`config.mk`:
```
export PLATFORM = asap7
export DESIGN_NAME = fetch_queue_flat
export DESIGN_NICKNAME = d
export VERILOG_FILES = /design/src/rtl/fetch_queue_if.sv /design/src/rtl/fetch_queue.sv /design/src/flat_wrapper.sv
export SDC_FILE = /design/constraint.sdc
export NUM_CORES = 1
export LEC_CHECK = 0
export ABC_AREA = 1
export BUFFER_PORTS_ARGS = -buffer_cell BUFx2_ASAP7_75t_R
export CAP_MARGIN = 15
export CORE_ASPECT_RATIO = 0.9
export CORE_MARGIN = 3
export CORE_UTILIZATION = 55
export CORNER = TC
export DETAILED_ROUTE_END_ITERATION = 10
export GPL_TIMING_DRIVEN = 0
export PLACE_DENSITY_LB_ADDON = 0.05
export SETUP_SLACK_MARGIN = 50.0
export SLEW_MARGIN = 10
export SYNTH_ARGS = -nofsm -noshare
export SYNTH_HDL_FRONTEND = slang
export SYNTH_SLANG_ARGS = --single-unit
```
`constraint.sdc`:
```
# times in ps, capacitances in fF
create_clock -name clk -period 693 [get_ports clk]
set_clock_uncertainty 15 [all_clocks]
set_input_delay 34.65 -clock clk [delete_from_list [all_inputs] [get_ports clk]]
set_output_delay 34.65 -clock clk [all_outputs]
set_load 0.5 [all_outputs]
```
`src/rtl/fetch_queue_if.sv`:
```
// Fetch-to-decode bundle seen by the fetch queue.
// master = fetch/decode side, slave = the queue itself.
interface fetch_queue_if #(
  parameter int DEPTH_POWER = 2,
  parameter int W = 32
);
  logic [W-1:0] pcF;
  logic [W-1:0] instrF;
  logic validF;
  logic flush;
  logic stallD;
  logic stallF;
  logic [W-1:0] pcD;
  logic [W-1:0] instrD;
  logic validD;
  logic [DEPTH_POWER:0] count;

  modport master (
    output pcF, instrF, validF,
    output flush, stallD,
    input stallF, pcD, instrD,
    input validD, count
  );

  modport slave (
    input pcF, instrF, validF,
    input flush, stallD,
    output stallF, pcD, instrD,
    output validD, count
  );
endinterface

```
`src/rtl/fetch_queue.sv`:
```
// Show-ahead FIFO between fetch and decode.
// Squeezes out bubbles and drops everything on a redirect.
module fetch_queue #(
  parameter int DEPTH_POWER = 2,
  parameter int W = 32
) (
  input logic clk,
  input logic reset,
  fetch_queue_if.slave q
);
  localparam int DEPTH = 1 << DEPTH_POWER;
  localparam logic [DEPTH_POWER:0] FULL_CNT =
    (DEPTH_POWER+1)'(DEPTH);

  typedef logic [DEPTH_POWER-1:0] ptr_t;

  logic [2*W-1:0] mem [DEPTH];
  ptr_t wr_ptr;
  ptr_t rd_ptr;
  logic [DEPTH_POWER:0] cnt;
  logic full;
  logic empty;
  logic push;
  logic pop;
  logic [2*W-1:0] head;

  assign full  = (cnt == FULL_CNT);
  assign empty = (cnt == '0);
  assign push  = q.validF && !full && !q.flush;
  assign pop   = !empty && !q.stallD && !q.flush;

  // Storage is deliberately left unreset.
  always_ff @(posedge clk) begin
    if (push)
      mem[wr_ptr] <= {q.pcF, q.instrF};
  end

  always_ff @(posedge clk or negedge reset) begin
    if (!reset) begin
      wr_ptr <= '0;
      rd_ptr <= '0;
      cnt    <= '0;
    end else if (q.flush) begin
      wr_ptr <= '0;
      rd_ptr <= '0;
      cnt    <= '0;
    end else begin
      if (push)
        wr_ptr <= wr_ptr + 1'b1;
      if (pop)
        rd_ptr <= rd_ptr + 1'b1;
      unique case ({push, pop})
        2'b10:   cnt <= cnt + 1'b1;
        2'b01:   cnt <= cnt - 1'b1;
        default: cnt <= cnt;
      endcase
    end
  end

  assign head     = mem[rd_ptr];
  assign q.stallF = full;
  assign q.count  = cnt;
  assign q.validD = !empty && !q.flush;
  assign q.pcD    = q.validD ? head[2*W-1:W] : '0;
  assign q.instrD = q.validD ? head[W-1:0] : '0;
endmodule

```
`src/flat_wrapper.sv`:
```
// flat-port wrapper written by rule: the top's interface ports become plain ports
module fetch_queue_flat 
#(
  parameter int DEPTH_POWER = 2,
  parameter int W = 32
)
  (clk, reset, q_pcF, q_instrF, q_validF, q_flush, q_stallD, q_stallF, q_pcD, q_instrD, q_validD, q_count);
  fetch_queue_if #(.DEPTH_POWER(DEPTH_POWER), .W(W)) q_i ();
  input logic clk;
  input logic reset;
  input wire logic [$bits(q_i.pcF)-1:0] q_pcF;
  input wire logic [$bits(q_i.instrF)-1:0] q_instrF;
  input wire logic [$bits(q_i.validF)-1:0] q_validF;
  input wire logic [$bits(q_i.flush)-1:0] q_flush;
  input wire logic [$bits(q_i.stallD)-1:0] q_stallD;
  output wire logic [$bits(q_i.stallF)-1:0] q_stallF;
  output wire logic [$bits(q_i.pcD)-1:0] q_pcD;
  output wire logic [$bits(q_i.instrD)-1:0] q_instrD;
  output wire logic [$bits(q_i.validD)-1:0] q_validD;
  output wire logic [$bits(q_i.count)-1:0] q_count;
  assign q_i.pcF = q_pcF;
  assign q_i.instrF = q_instrF;
  assign q_i.validF = q_validF;
  assign q_i.flush = q_flush;
  assign q_i.stallD = q_stallD;
  assign q_stallF = q_i.stallF;
  assign q_pcD = q_i.pcD;
  assign q_instrD = q_i.instrD;
  assign q_validD = q_i.validD;
  assign q_count = q_i.count;
  fetch_queue #(.DEPTH_POWER(DEPTH_POWER), .W(W)) u_core (.clk(clk), .reset(reset), .q(q_i));
endmodule
```
==> results of run 1 <==
## critical path, delay by kind of cell, from the launching register on
family          cells  cell delay, ps
buf+inv             3             109
simple gates        1              35
compound gates      2              47
flops               1              81
## synth_stat cells
cell and number:
BUFx6f 6, BUFx12f 26, AO22x1 1, TIEHIx1 1, NOR2x2 1, INVx2 2
NAND2x2 1, INVx1 9, AOI21x1 66, BUFx4f 4, OAI21x1 4, NAND3x1 2
AO21x2 212, BUFx3 22, DFFHQNx1 256, NOR3x1 1, NAND2x1 6, AND3x4 4
OAI22x1 1, AND2x2 3, XOR2x2 1, OR3x1 1, NOR2x1 264, BUFx2 48
DFFASRHQNx1 7, AO21x1 303
## metal layers
layer / global-route usage / wire [µm] / up-vias / part of all wire
M2: 0.205 / 1680 / 7308 / 0.38
M3: 0.177 / 2030 / 801 / 0.46
M6: 0 / 0 / 0 / 0
M5: 0.0224 / 175 / 2 / 0.040
M1: - / - / 5276 / -
M4: 0.0276 / 487 / 132 / 0.11
M7: 0 / 0 / - / 0
## final cells by class
class                   instances  area [µm²]
multi-input cells             871        82.3
repair buffers                476        34.7
inverters                      11       0.510
plain buffers                 106        13.6
well taps                     122        3.56
fillers                      1650        88.2
clock buffers                  52        7.22
tie cells                       7       0.306
clock inverters                 1      0.0729
flip-flops and latches        263        77.3
## power by group through the flow
stage | sequential, µW | combinational (µW) | clock [µW]
final | 970 | 944 | 346
after global routing | 981 | 991 | 362
after CTS | 969 | 941 | 348
after detailed placement | 983 | 863 | 0
after global placement | 981 | 858 | 0
after floorplan | 971 | 721 | 0
## how the worst min path moves through the flow
stage / start / endpoint / cells after the start
after detailed placement: reset / u_core.q.count[0]$_DFFE_PN0P_ / 1
after floorplan: reset / u_core.q.count[0]$_DFFE_PN0P_ / 0
final: q_flush / u_core.rd_ptr[1]$_DFFE_PN0P_ / 6
after global routing: q_flush / u_core.rd_ptr[1]$_DFFE_PN0P_ / 6
after global placement: reset / u_core.q.count[0]$_DFFE_PN0P_ / 1
after CTS: q_pcF[6] / u_core.mem[1][38]$_DFFE_PP_ / 2
## cell families after synthesis
logic type             synth area share
AO/OA/AOI/OAI                     0.326
XOR/XNOR                       0.000923
buffers and inverters            0.0811
flip-flops                        0.445
other                          0.000252
AND/OR/NAND/NOR                   0.147
## cell usage in the layout, fill, tap and decap left out, drive strengths merged
cell and instances:
AND2 3, AND3 4, AO21 515, AO22 1
AOI21 66, BUF 634, DFFASRHQN 7, DFFHQN 256
INV 12, NAND2 7, NAND3 2, NOR2 265
NOR3 1, OAI21 4, OAI22 1, OR3 1
TIEHI 7, XOR2 1
## what timing repair did
item                       4_1_cts  5_1_grt
hold buffers                   316       23
resized for setup                0        0
setup endpoints to repair        0        0
hold endpoints to repair       270       23
## metrics by stage
| stage | hold slack [ps] | total power (µW) | setup WS (ps) |
|---|---|---|---|
| after floorplan | -1.51 | 1690 | 393 |
| after global placement | 19.2 | 1840 | 363 |
| after detailed placement | 19.5 | 1850 | 362 |
| after CTS | -55.1 | 2260 | 253 |
| after global routing | 3.24 | 2330 | 237 |
| final | 7.56 | 2260 | 255 |
## state kept, by name (all words and copies together), names as in the netlist
signal,flops
u_core.rd_ptr,2
u_core.wr_ptr,2
u_core.q.count,3
u_core.mem,256
==> reports/results.tsv, run 1 <==
stage	metric	value	unit
place	DP Wirelength	2830	µm
clock_tree	post-CTS setup buffer count	0	
critical_path	critical path startpoint category	flip-flop	
floorplanning	die area	565	µm²
synthesis	Yosys reg bits	263	
run	MaxCap Viol Count	0	
final_layout	final core occ	0.713	
global_routing	global-route wire length before repair	6620	µm
floorplanning	die height	22.9	µm
synthesis	sequential-to-total area share from yosys stat	0.445	
synthesis	Synth top area share	0.430	
outcome	outcome	complete, no violations	
floorplanning	Die W	24.7	µm
global_routing	total track usage	0.0890	
sta	Final period util	0.632	
synthesis	area of the mapped netlist	174	µm²
power_and_ir_drop	part of the power in registers	0.429	
routing	Routed Wire Length	4380	µm
synthesis	largest cells by area after synthesis	DFFHQNx1, AO21x1, NOR2x1	
sta	fin crit period	438	ps
floorplanning	Core ar.	308	µm²
critical_path	CP endpoint	q_pcD[8]	
synthesis	yosys warns	1	
critical_path	R2R Path Start	u_core.q.count[1]$_DFFE_PN0P_	
sta	RSZ-0062 raised after global routing	false	
clock_tree	CTS max path bufs	3	
critical_path	RR Endpoint	u_core.mem[1][16]$_DFFE_PP_	
power_and_ir_drop	sw frac	0.306	
critical_path	Worst EP required	643	ps
critical_path	crit-path cells	NAND2x2 -> OAI21x1 -> BUFx3 -> BUFx2 -> AOI21x1 -> BUFx2	
power_and_ir_drop	Lkg Pwr	0.200	µW
routing	Post-route DRC	0	
final_layout	layout cell share with drive strength beyond 1	0.481	
min_path	Hold Path Class	in -> reg	
power_and_ir_drop	NetSw	692	µW
sta	Final Slew Violations	0	
synthesis	Netlist cell types	26	
sta	Max Freq	2280	MHz
sta	final setup TNS	0	ps
critical_path	WP data arrival	389	ps
sta	# setup viols final	0	
floorplanning	num rows	61	
critical_path	largest stage delay on the critical path	81	ps
sta	Final Hold Fails	0	
clock_tree	Clock H-tree levels	1	
place	dpl cells	1517	
routing	vias per inst	7.08	
sta	worst-margin pin slew	77.6	ps
place	Placer Congestion	0.545	
global_routing	maximum number of pins on one net before global-route repair	16	
critical_path	CP dominant cell by count	BUFx2	
floorplanning	Starting Density	0.565	
synthesis	Mapped Avg Cell Area	0.139	µm²
final_layout	fin area	220	µm²
clock_tree	Worst-path clk slew	16	ps
clock_tree	number of buffers created by CTS	31	
routing	DRT iter0 DRCs	257	
clock_tree	CTS tree	done	
critical_path	Crit. End Element	output pin	
clock_tree	CTS Sinks	263	
global_routing	GRT overflow	0	
routing	first-pass iteration count of the detailed router	4	
critical_path	reg2reg setup slack	338	ps
synthesis	synthesized instance count	1252	
final_layout	Final #Nets	1836	
critical_path	Critical-path top delay cell	DFFASRHQNx1	
critical_path	crit path kind	reg -> out	
critical_path	Setup crit start	u_core.q.count[1]$_DFFE_PN0P_	
power_and_ir_drop	Max VDD drop	4110	µV
clock_tree	CTS root buf	BUFx4	
critical_path	worst-path maximum fanout	10	
power_and_ir_drop	Clock power frac	0.153	
final_layout	# diodes	0	
routing	DR WL/cell	2.29	µm
routing	vias post-DR	13500	
final_layout	post-route insts no fill	1909	
power_and_ir_drop	combinational share of power	0.418	
sta	relative slew slack	0.758	
clock_tree	Worst-Skew Late Latency	105	ps
power_and_ir_drop	PD cells	10300	nW/µm²
critical_path	path depth of the worst reg2reg path	8	
synthesis	Synth area leader	DFFHQNx1	
final_layout	Area Overhead vs Synth	26.4	%
power_and_ir_drop	Int Power	1570	µW
place	# port buffers	137	
place	Post-DP Area	188	µm²
floorplanning	Ports	138	
global_routing	vias in the first global route	12600	
routing	ANT nets after route	0	
No activity file was read; power rests on OpenSTA's default activity.
==> run 2, diff against run 1 <==
--- a/config.mk
+++ b/config.mk
@@ -5,12 +5,12 @@
 export SDC_FILE = /design/constraint.sdc
 export NUM_CORES = 1
 export LEC_CHECK = 0
-export ABC_AREA = 1
+export ABC_AREA = 0
 export BUFFER_PORTS_ARGS = -buffer_cell BUFx2_ASAP7_75t_R
 export CAP_MARGIN = 15
 export CORE_ASPECT_RATIO = 0.9
 export CORE_MARGIN = 3
-export CORE_UTILIZATION = 55
+export CORE_UTILIZATION = 54
 export CORNER = TC
 export DETAILED_ROUTE_END_ITERATION = 10
 export GPL_TIMING_DRIVEN = 0
==> constraint.sdc (replaced) <==
# times in ps, capacitances in fF
create_clock -name clk -period 401 [get_ports clk]
set_clock_uncertainty 15 [all_clocks]
set_input_delay 20.05 -clock clk [delete_from_list [all_inputs] [get_ports clk]]
set_output_delay 20.05 -clock clk [all_outputs]
set_load 0.5 [all_outputs]
==> run 2 against run 1 <==
Critical path depth rose by 2. Worst hold slack got worse by 0.93 ps. Final cell count rose by 13%. Critical endpoint is now q_pcD[9]. Sequential share of layout area fell by 2.7 points.
==> reports/results.tsv, run 2 <==
stage	metric	value	unit	change
outcome	outcome	complete, no violations		
final_layout	Final #Nets	2079		+13%
place	# port buffers	135		-1.5%
global_routing	maximum number of pins on one net before global-route repair	15		-1
floorplanning	Ports	138		unchanged
critical_path	Worst EP required	366	ps	-277 ps
critical_path	WP data arrival	345	ps	-44 ps
routing	DRT iter0 DRCs	288		+12%
power_and_ir_drop	Max VDD drop	3560	µV	-13%
final_layout	most flop-heavy register	u_core.mem		
critical_path	Critical-path top delay cell	DFFASRHQNx1		
final_layout	most frequent cells in the layout	BUFx2, DFFHQNx1, INVx1, AO21x1, AND3x1		
global_routing	GRT overflow	0		unchanged
sta	RSZ-0062 raised after global routing	true		
routing	DR WL/cell	2.34	µm	+1.9%
synthesis	Synth top area share	0.404		-0.0258
power_and_ir_drop	Int Power	1920	µW	+22%
clock_tree	Worst-Skew Late Latency	104	ps	about the same
power_and_ir_drop	NetSw	697	µW	+0.72%
critical_path	critical path startpoint category	flip-flop		
synthesis	synthesized instance count	1473		+18%
critical_path	worst-path maximum fanout	7		-3
min_path	Hold Path Class	in -> reg		
final_layout	Largest register FFs	256		unchanged
synthesis	Netlist cell types	33		+27%
sta	# setup viols final	0		unchanged
synthesis	sequential-to-total area share from yosys stat	0.418		-0.0267
power_and_ir_drop	PD cells	11000	nW/µm²	+6.8%
routing	Routed Wire Length	5050	µm	+15%
global_routing	vias in the first global route	14000		+12%
sta	Final Slew Violations	0		unchanged
routing	first-pass iteration count of the detailed router	4		unchanged
synthesis	area of the mapped netlist	185	µm²	+6.4%
final_layout	final core occ	0.707		-0.00633
sta	Final period util	0.948		
routing	ANT nets after route	0		unchanged
critical_path	Buf+Inv Stages, Crit Path	5		+2
sta	final setup TNS	0	ps	unchanged
power_and_ir_drop	part of the power in registers	0.481		+0.052
clock_tree	CTS max path bufs	3		unchanged
power_and_ir_drop	combinational share of power	0.272		-0.146
final_layout	Area Overhead vs Synth	28.5	%	
power_and_ir_drop	Lkg Pwr	0.238	µW	+19%
synthesis	Synth area leader	DFFHQNx1		
power_and_ir_drop	total power	2610	µW	+16%
clock_tree	CTS Sinks	263		unchanged
final_layout	Seq. cell area	77.3	µm²	unchanged
sta	fin crit period	380	ps	
sta	Final Hold Fails	0		unchanged
sta	relative slew slack	0.775		+0.0175
synthesis	most frequent cell after synthesis	DFFHQNx1		
synthesis	Mapped Avg Cell Area	0.125	µm²	-9.6%
floorplanning	num rows	64		+4.9%
place	DP Wirelength	3270	µm	+16%
critical_path	delay-heaviest family, CP	buffers and inverters		
sta	worst-margin pin slew	72.0	ps	-5.59 ps
critical_path	crit-path cells	BUFx3 -> INVx5 -> BUFx12f -> BUFx6f -> NAND2x1 -> OA211x2 -> OA21x2 -> BUFx2		
critical_path	crit path kind	reg -> out		
floorplanning	Starting Density	0.550		-0.0144
routing	Post-route DRC	0		unchanged
floorplanning	die area	601	µm²	+6.2%
clock_tree	CTS root buf	BUFx4		
run	MaxCap Viol Count	0		unchanged
power_and_ir_drop	sw frac	0.267		-0.0393
routing	vias per inst	7.29		+2.9%
place	Placer Congestion	0.566		+3.8%
clock_tree	Worst-path clk slew	17	ps	about the same
clock_tree	CTS tree	done		
final_layout	commonest non-fill, non-tap cell in the layout	BUFx2		
final_layout	# diodes	0		unchanged
final_layout	Multi-input gate area	85.2	µm²	+3.5%
clock_tree	Clock H-tree levels	1		unchanged
critical_path	Crit. End Element	output pin		
critical_path	largest stage delay on the critical path	56	ps	-26 ps
floorplanning	Core ar.	336	µm²	+9.2%
global_routing	global-route wire length before repair	7580	µm	+15%
synthesis	Post-synth top cells	DFFHQNx1, INVx1, AO21x1		
routing	vias post-DR	15800		+17%
power_and_ir_drop	Clock power frac	0.247		+0.094
synthesis	yosys warns	1		unchanged
floorplanning	die height	23.6	µm	+3.0%
synthesis	ys async rst share	0.0266		unchanged
global_routing	total track usage	0.0968		+0.00781
final_layout	layout cell share with drive strength beyond 1	0.488		+0.00751
clock_tree	number of buffers created by CTS	31		unchanged
final_layout	Fill cells	1869		+13%
synthesis	top_reg_cell synth	DFFHQNx1		
synthesis	largest cells by area after synthesis	DFFHQNx1, AO21x1, OA211x2		
sta	Max Freq	2630	MHz	
floorplanning	Die W	25.5	µm	+3.1%
synthesis	Yosys reg bits	263		unchanged
[run 2: changes by cell type after synthesis, sizes merged, moves of 29 or more]
cell,change
AND3,+129
OA211,+130
AO21,-319
NAND2,+123
OA21,+131
BUF,+29
OR3,+69
INV,+192
NOR2,-262
[run 2: worst paths after layout]
kind                       cells after the start                             to                     startpoint  slack [ps]
max reg2reg                                   11    u_core.mem[2][63]$_DFFE_PP_  u_core.q.count[2]$_DFFE_PN0P_          59
min                                            7    u_core.mem[0][17]$_DFFE_PP_                   q_instrF[17]           7
max in group asynchronous                      9   u_core.rd_ptr[0]$_DFFE_PN0P_                          reset         327
max                                            8                       q_pcD[9]   u_core.rd_ptr[0]$_DFFE_PN0P_          21
min reg2reg                                    2    u_core.mem[0][14]$_DFFE_PP_    u_core.mem[0][14]$_DFFE_PP_          50
min in group asynchronous                      9  u_core.q.count[0]$_DFFE_PN0P_                          reset          22
[run 2: worst register-to-register path: stages (launching register included)]
cell and delay (ps):
DFFASRHQNx1 60, BUFx6f 22, BUFx3 23, OR3x1 32, BUFx6f 21, BUFx3 30, BUFx12f 34, BUFx6f 26
AND3x1 19, BUFx2 18, AO21x1 21, BUFx2 18
[run 2: cells by family (layout without fill, tap and decap cells)]
family,after synthesis,after routing,synth area share
other cells,1,7,0.000237
simple gates,345,345,0.165
flops,263,263,0.418
xor+xnor,2,2,0.00174
compound gates,524,524,0.291
buf+inv,338,893,0.124
[run 2: through the flow]
stage / hold WS (ps) / area, µm² / setup slack, ps / instances
final: 6.63 / 238 / 21.0 / 2162
after global routing: 0.874 / 238 / 5.31 / 2162
after CTS: 0.293 / 235 / 22.5 / 2154
after detailed placement: 5.22 / 199 / 91.2 / 1742
after global placement: 5.10 / 199 / 90.5 / 1742
after floorplan: -16.1 / 185 / 131 / 1479
[run 2: final cells by class]
cell class,count,share of cell area
inverters,203,0.0385
plain buffers,135,0.0694
multi-input cells,871,0.359
flip-flops and latches,263,0.325
repair buffers,498,0.157
tie cells,7,0.00129
well taps,128,0.0157
clock buffers,57,0.0339
[run 2: power groups by stage]
stage                     registers, µW  clock network [µW]  logic [µW]
after floorplan                    1270                   0         485
after global placement             1280                   0         566
after detailed placement           1280                   0         570
after CTS                          1260                 646         696
after global routing               1270                 673         745
final                              1260                 645         710
[run 2: metal layers]
layer  GRT usage  routed length [µm]
M2         0.234                1950
M3         0.186                2310
M4        0.0307                 619
M5        0.0193                 168
M6             0                   0
M7             0                   0
[run 2: what timing repair did]
item	4_1_cts	5_1_grt
endpoints found under the hold margin	270	4
hold buffers	345	2
pin swaps	1	20
setup buffers	7	4
cloned	3	2
gates resized for setup	83	34
endpoints found under the setup margin	66	66
==> run 3, diff against run 2 <==
--- a/config.mk
+++ b/config.mk
@@ -14,7 +14,7 @@
 export CORNER = TC
 export DETAILED_ROUTE_END_ITERATION = 10
 export GPL_TIMING_DRIVEN = 0
-export PLACE_DENSITY_LB_ADDON = 0.05
+export PLACE_DENSITY = 0.75
 export SETUP_SLACK_MARGIN = 50.0
 export SLEW_MARGIN = 10
 export SYNTH_ARGS = -nofsm -noshare
==> run 3 against run 2 <==
Flip-flop and latch count unchanged. Power down 0.11%. Global-route usage about the same. Clock power down 2%. Maximum frequency down 0.32%. Sequential share of layout area about the same. Via count up 0.97%.
==> reports/results.tsv, run 3 (synthesis gave the netlist of run 2 again) <==
stage	metric	value	unit	change
outcome	outcome	complete, no violations		
routing	first-pass iteration count of the detailed router	4		unchanged
floorplanning	Core ar.	336	µm²	unchanged
routing	Routed Wire Length	5060	µm	+0.20%
place	DP Wirelength	3260	µm	-0.39%
critical_path	largest stage delay on the critical path	56	ps	about the same
clock_tree	CTS Sinks	263		unchanged
critical_path	Crit. End Element	output pin		
place	# port buffers	135		unchanged
floorplanning	Die W	25.5	µm	unchanged
routing	ANT nets after route	0		unchanged
critical_path	Critical-path top delay cell	DFFASRHQNx1		
floorplanning	Starting Density	0.550		unchanged
critical_path	Buf+Inv Stages, Crit Path	5		unchanged
floorplanning	die height	23.6	µm	unchanged
final_layout	Area Overhead vs Synth	28.6	%	about the same
clock_tree	Worst-path clk slew	16	ps	about the same
global_routing	vias in the first global route	14300		+1.6%
sta	RSZ-0062 raised after global routing	true		
routing	DR WL/cell	2.34	µm	about the same
critical_path	critical path startpoint category	flip-flop		
global_routing	GRT overflow	0		unchanged
critical_path	Worst EP required	366	ps	about the same
floorplanning	die area	601	µm²	unchanged
critical_path	delay-heaviest family, CP	buffers and inverters		
run	MaxCap Viol Count	0		unchanged
critical_path	WP data arrival	346	ps	about the same
routing	vias per inst	7.34		+0.78%
sta	final setup TNS	0	ps	unchanged
routing	vias post-DR	15900		+0.97%
final_layout	most frequent cells in the layout	BUFx2, DFFHQNx1, INVx1, AO21x1, AND3x1		
global_routing	global-route wire length before repair	7620	µm	+0.47%
sta	Max Freq	2620	MHz	-0.32%
final_layout	commonest non-fill, non-tap cell in the layout	BUFx2		
power_and_ir_drop	Max VDD drop	3840	µV	+7.7%
critical_path	crit-path cells	BUFx3 -> INVx5 -> BUFx12f -> BUFx6f -> NAND2x1 -> OA211x2 -> OA21x2 -> BUFx2		
sta	Final period util	0.951		+0.00309
clock_tree	CTS max path bufs	3		unchanged
routing	DRT iter0 DRCs	335		+16%
sta	# setup viols final	0		unchanged
place	Place WS	90.2	ps	-0.967 ps
floorplanning	Ports	138		unchanged
sta	PnR worst setup slack	19.7	ps	-1.24 ps
critical_path	worst-path maximum fanout	5		-2
global_routing	maximum number of pins on one net before global-route repair	16		+1
clock_tree	Worst-Skew Late Latency	105	ps	about the same
final_layout	# diodes	0		unchanged
sta	relative slew slack	0.776		+0.00114
final_layout	Final #Nets	2083		+0.19%
clock_tree	number of buffers created by CTS	31		unchanged
sta	Final Hold Fails	0		unchanged
power_and_ir_drop	PD cells	11000	nW/µm²	-0.21%
sta	fin crit period	381	ps	+1.24 ps
final_layout	most flop-heavy register	u_core.mem		
critical_path	reg2reg setup slack	62	ps	+3 ps
clock_tree	CTS tree	done		
min_path	Hold Path Class	in -> reg		
power_and_ir_drop	Lkg Pwr	0.239	µW	+0.28%
place	Placer Congestion	0.575		+1.5%
sta	worst-margin pin slew	71.6	ps	-0.365 ps
critical_path	crit path kind	reg -> out		
routing	Post-route DRC	0		unchanged
clock_tree	Clock H-tree levels	1		unchanged
final_layout	Largest register FFs	256		unchanged
floorplanning	num rows	64		unchanged
global_routing	total track usage	0.0970		+0.000173
final_layout	layout cell share with drive strength beyond 1	0.491		+0.00297
sta	Final Slew Violations	0		unchanged
clock_tree	CTS root buf	BUFx4		
[run 3: cell types whose count changed in the layout (fill, tap and decap cells not counted), moves of 2 or more]
cell	previous run	this run
BUFx3	59	71
BUFx4f	29	25
NAND2x1	122	118
NAND2x2	8	12
BUFx6f	47	44
BUFx2	506	504
INVx3	1	3
[run 3: area by class of cell]
class	count	area, µm²
buffer	135	16.4
clock buffer	55	7.79
clock inverter	2	0.146
fill	1695	98.1
inverter	203	9.14
multi-input combinational	871	85.3
sequential	263	77.3
tap	128	3.73
tie	7	0.306
timing repair buffer	502	37.7
[run 3: final timing paths]
| check | start | end | cells past startpoint |
|---|---|---|---|
| max | u_core.rd_ptr[0]$_DFFE_PN0P_ | q_pcD[10] | 8 |
| max reg2reg | u_core.q.count[2]$_DFFE_PN0P_ | u_core.mem[2][0]$_DFFE_PP_ | 11 |
| min | q_instrF[13] | u_core.mem[0][13]$_DFFE_PP_ | 7 |
| max in group asynchronous | reset | u_core.wr_ptr[1]$_DFFE_PN0P_ | 8 |
| min reg2reg | u_core.mem[0][17]$_DFFE_PP_ | u_core.mem[0][17]$_DFFE_PP_ | 2 |
| min in group asynchronous | reset | u_core.q.count[0]$_DFFE_PN0P_ | 8 |
[run 3: what timing repair did]
action / in CTS / in global routing
resized for setup: 79 / 43
cloned: 2 / 4
setup buffers: 7 / 5
setup endpoints to repair: 66 / 67
hold buffers: 349 / 0
pin swaps: 0 / 26
endpoints found under the hold margin: 270 / 0
[run 3: tightest hold or removal path, stage by stage]
cell and delay (ps):
BUFx2 15, BUFx2 17, BUFx2 17, BUFx2 17
BUFx2 20, AND3x1 15, AO21x1 17
[run 3: metal layers]
layer | wire (µm) | vias up | track usage
M1 | - | 6046 | -
M2 | 1830 | 8416 | 0.231
M3 | 2320 | 1278 | 0.189
M4 | 728 | 161 | 0.0293
M5 | 183 | 2 | 0.0216
M6 | 1 | 0 | 0
M7 | 0 | - | 0
[run 3: power by group]
part,switching [µW],internal (µW),total (µW)
clock,283,351,635
combinational,296,419,715
sequential,124,1140,1260
[run 3: through the flow]
| stage | hold WS, ps | cell area, µm² | util | total power (µW) | cells |
|---|---|---|---|---|---|
| global placement | 4.92 | 199 | 0.591 | 1840 | 1742 |
| CTS | 0.689 | 235 | 0.700 | 2580 | 2157 |
| floorplan | -16.1 | 185 | - | 1760 | 1479 |
| detailed placement | 5.09 | 199 | 0.591 | 1850 | 1742 |
| finish | 4.75 | 238 | 0.708 | 2610 | 2166 |
| global route | 0.145 | 238 | 0.708 | 2680 | 2166 |
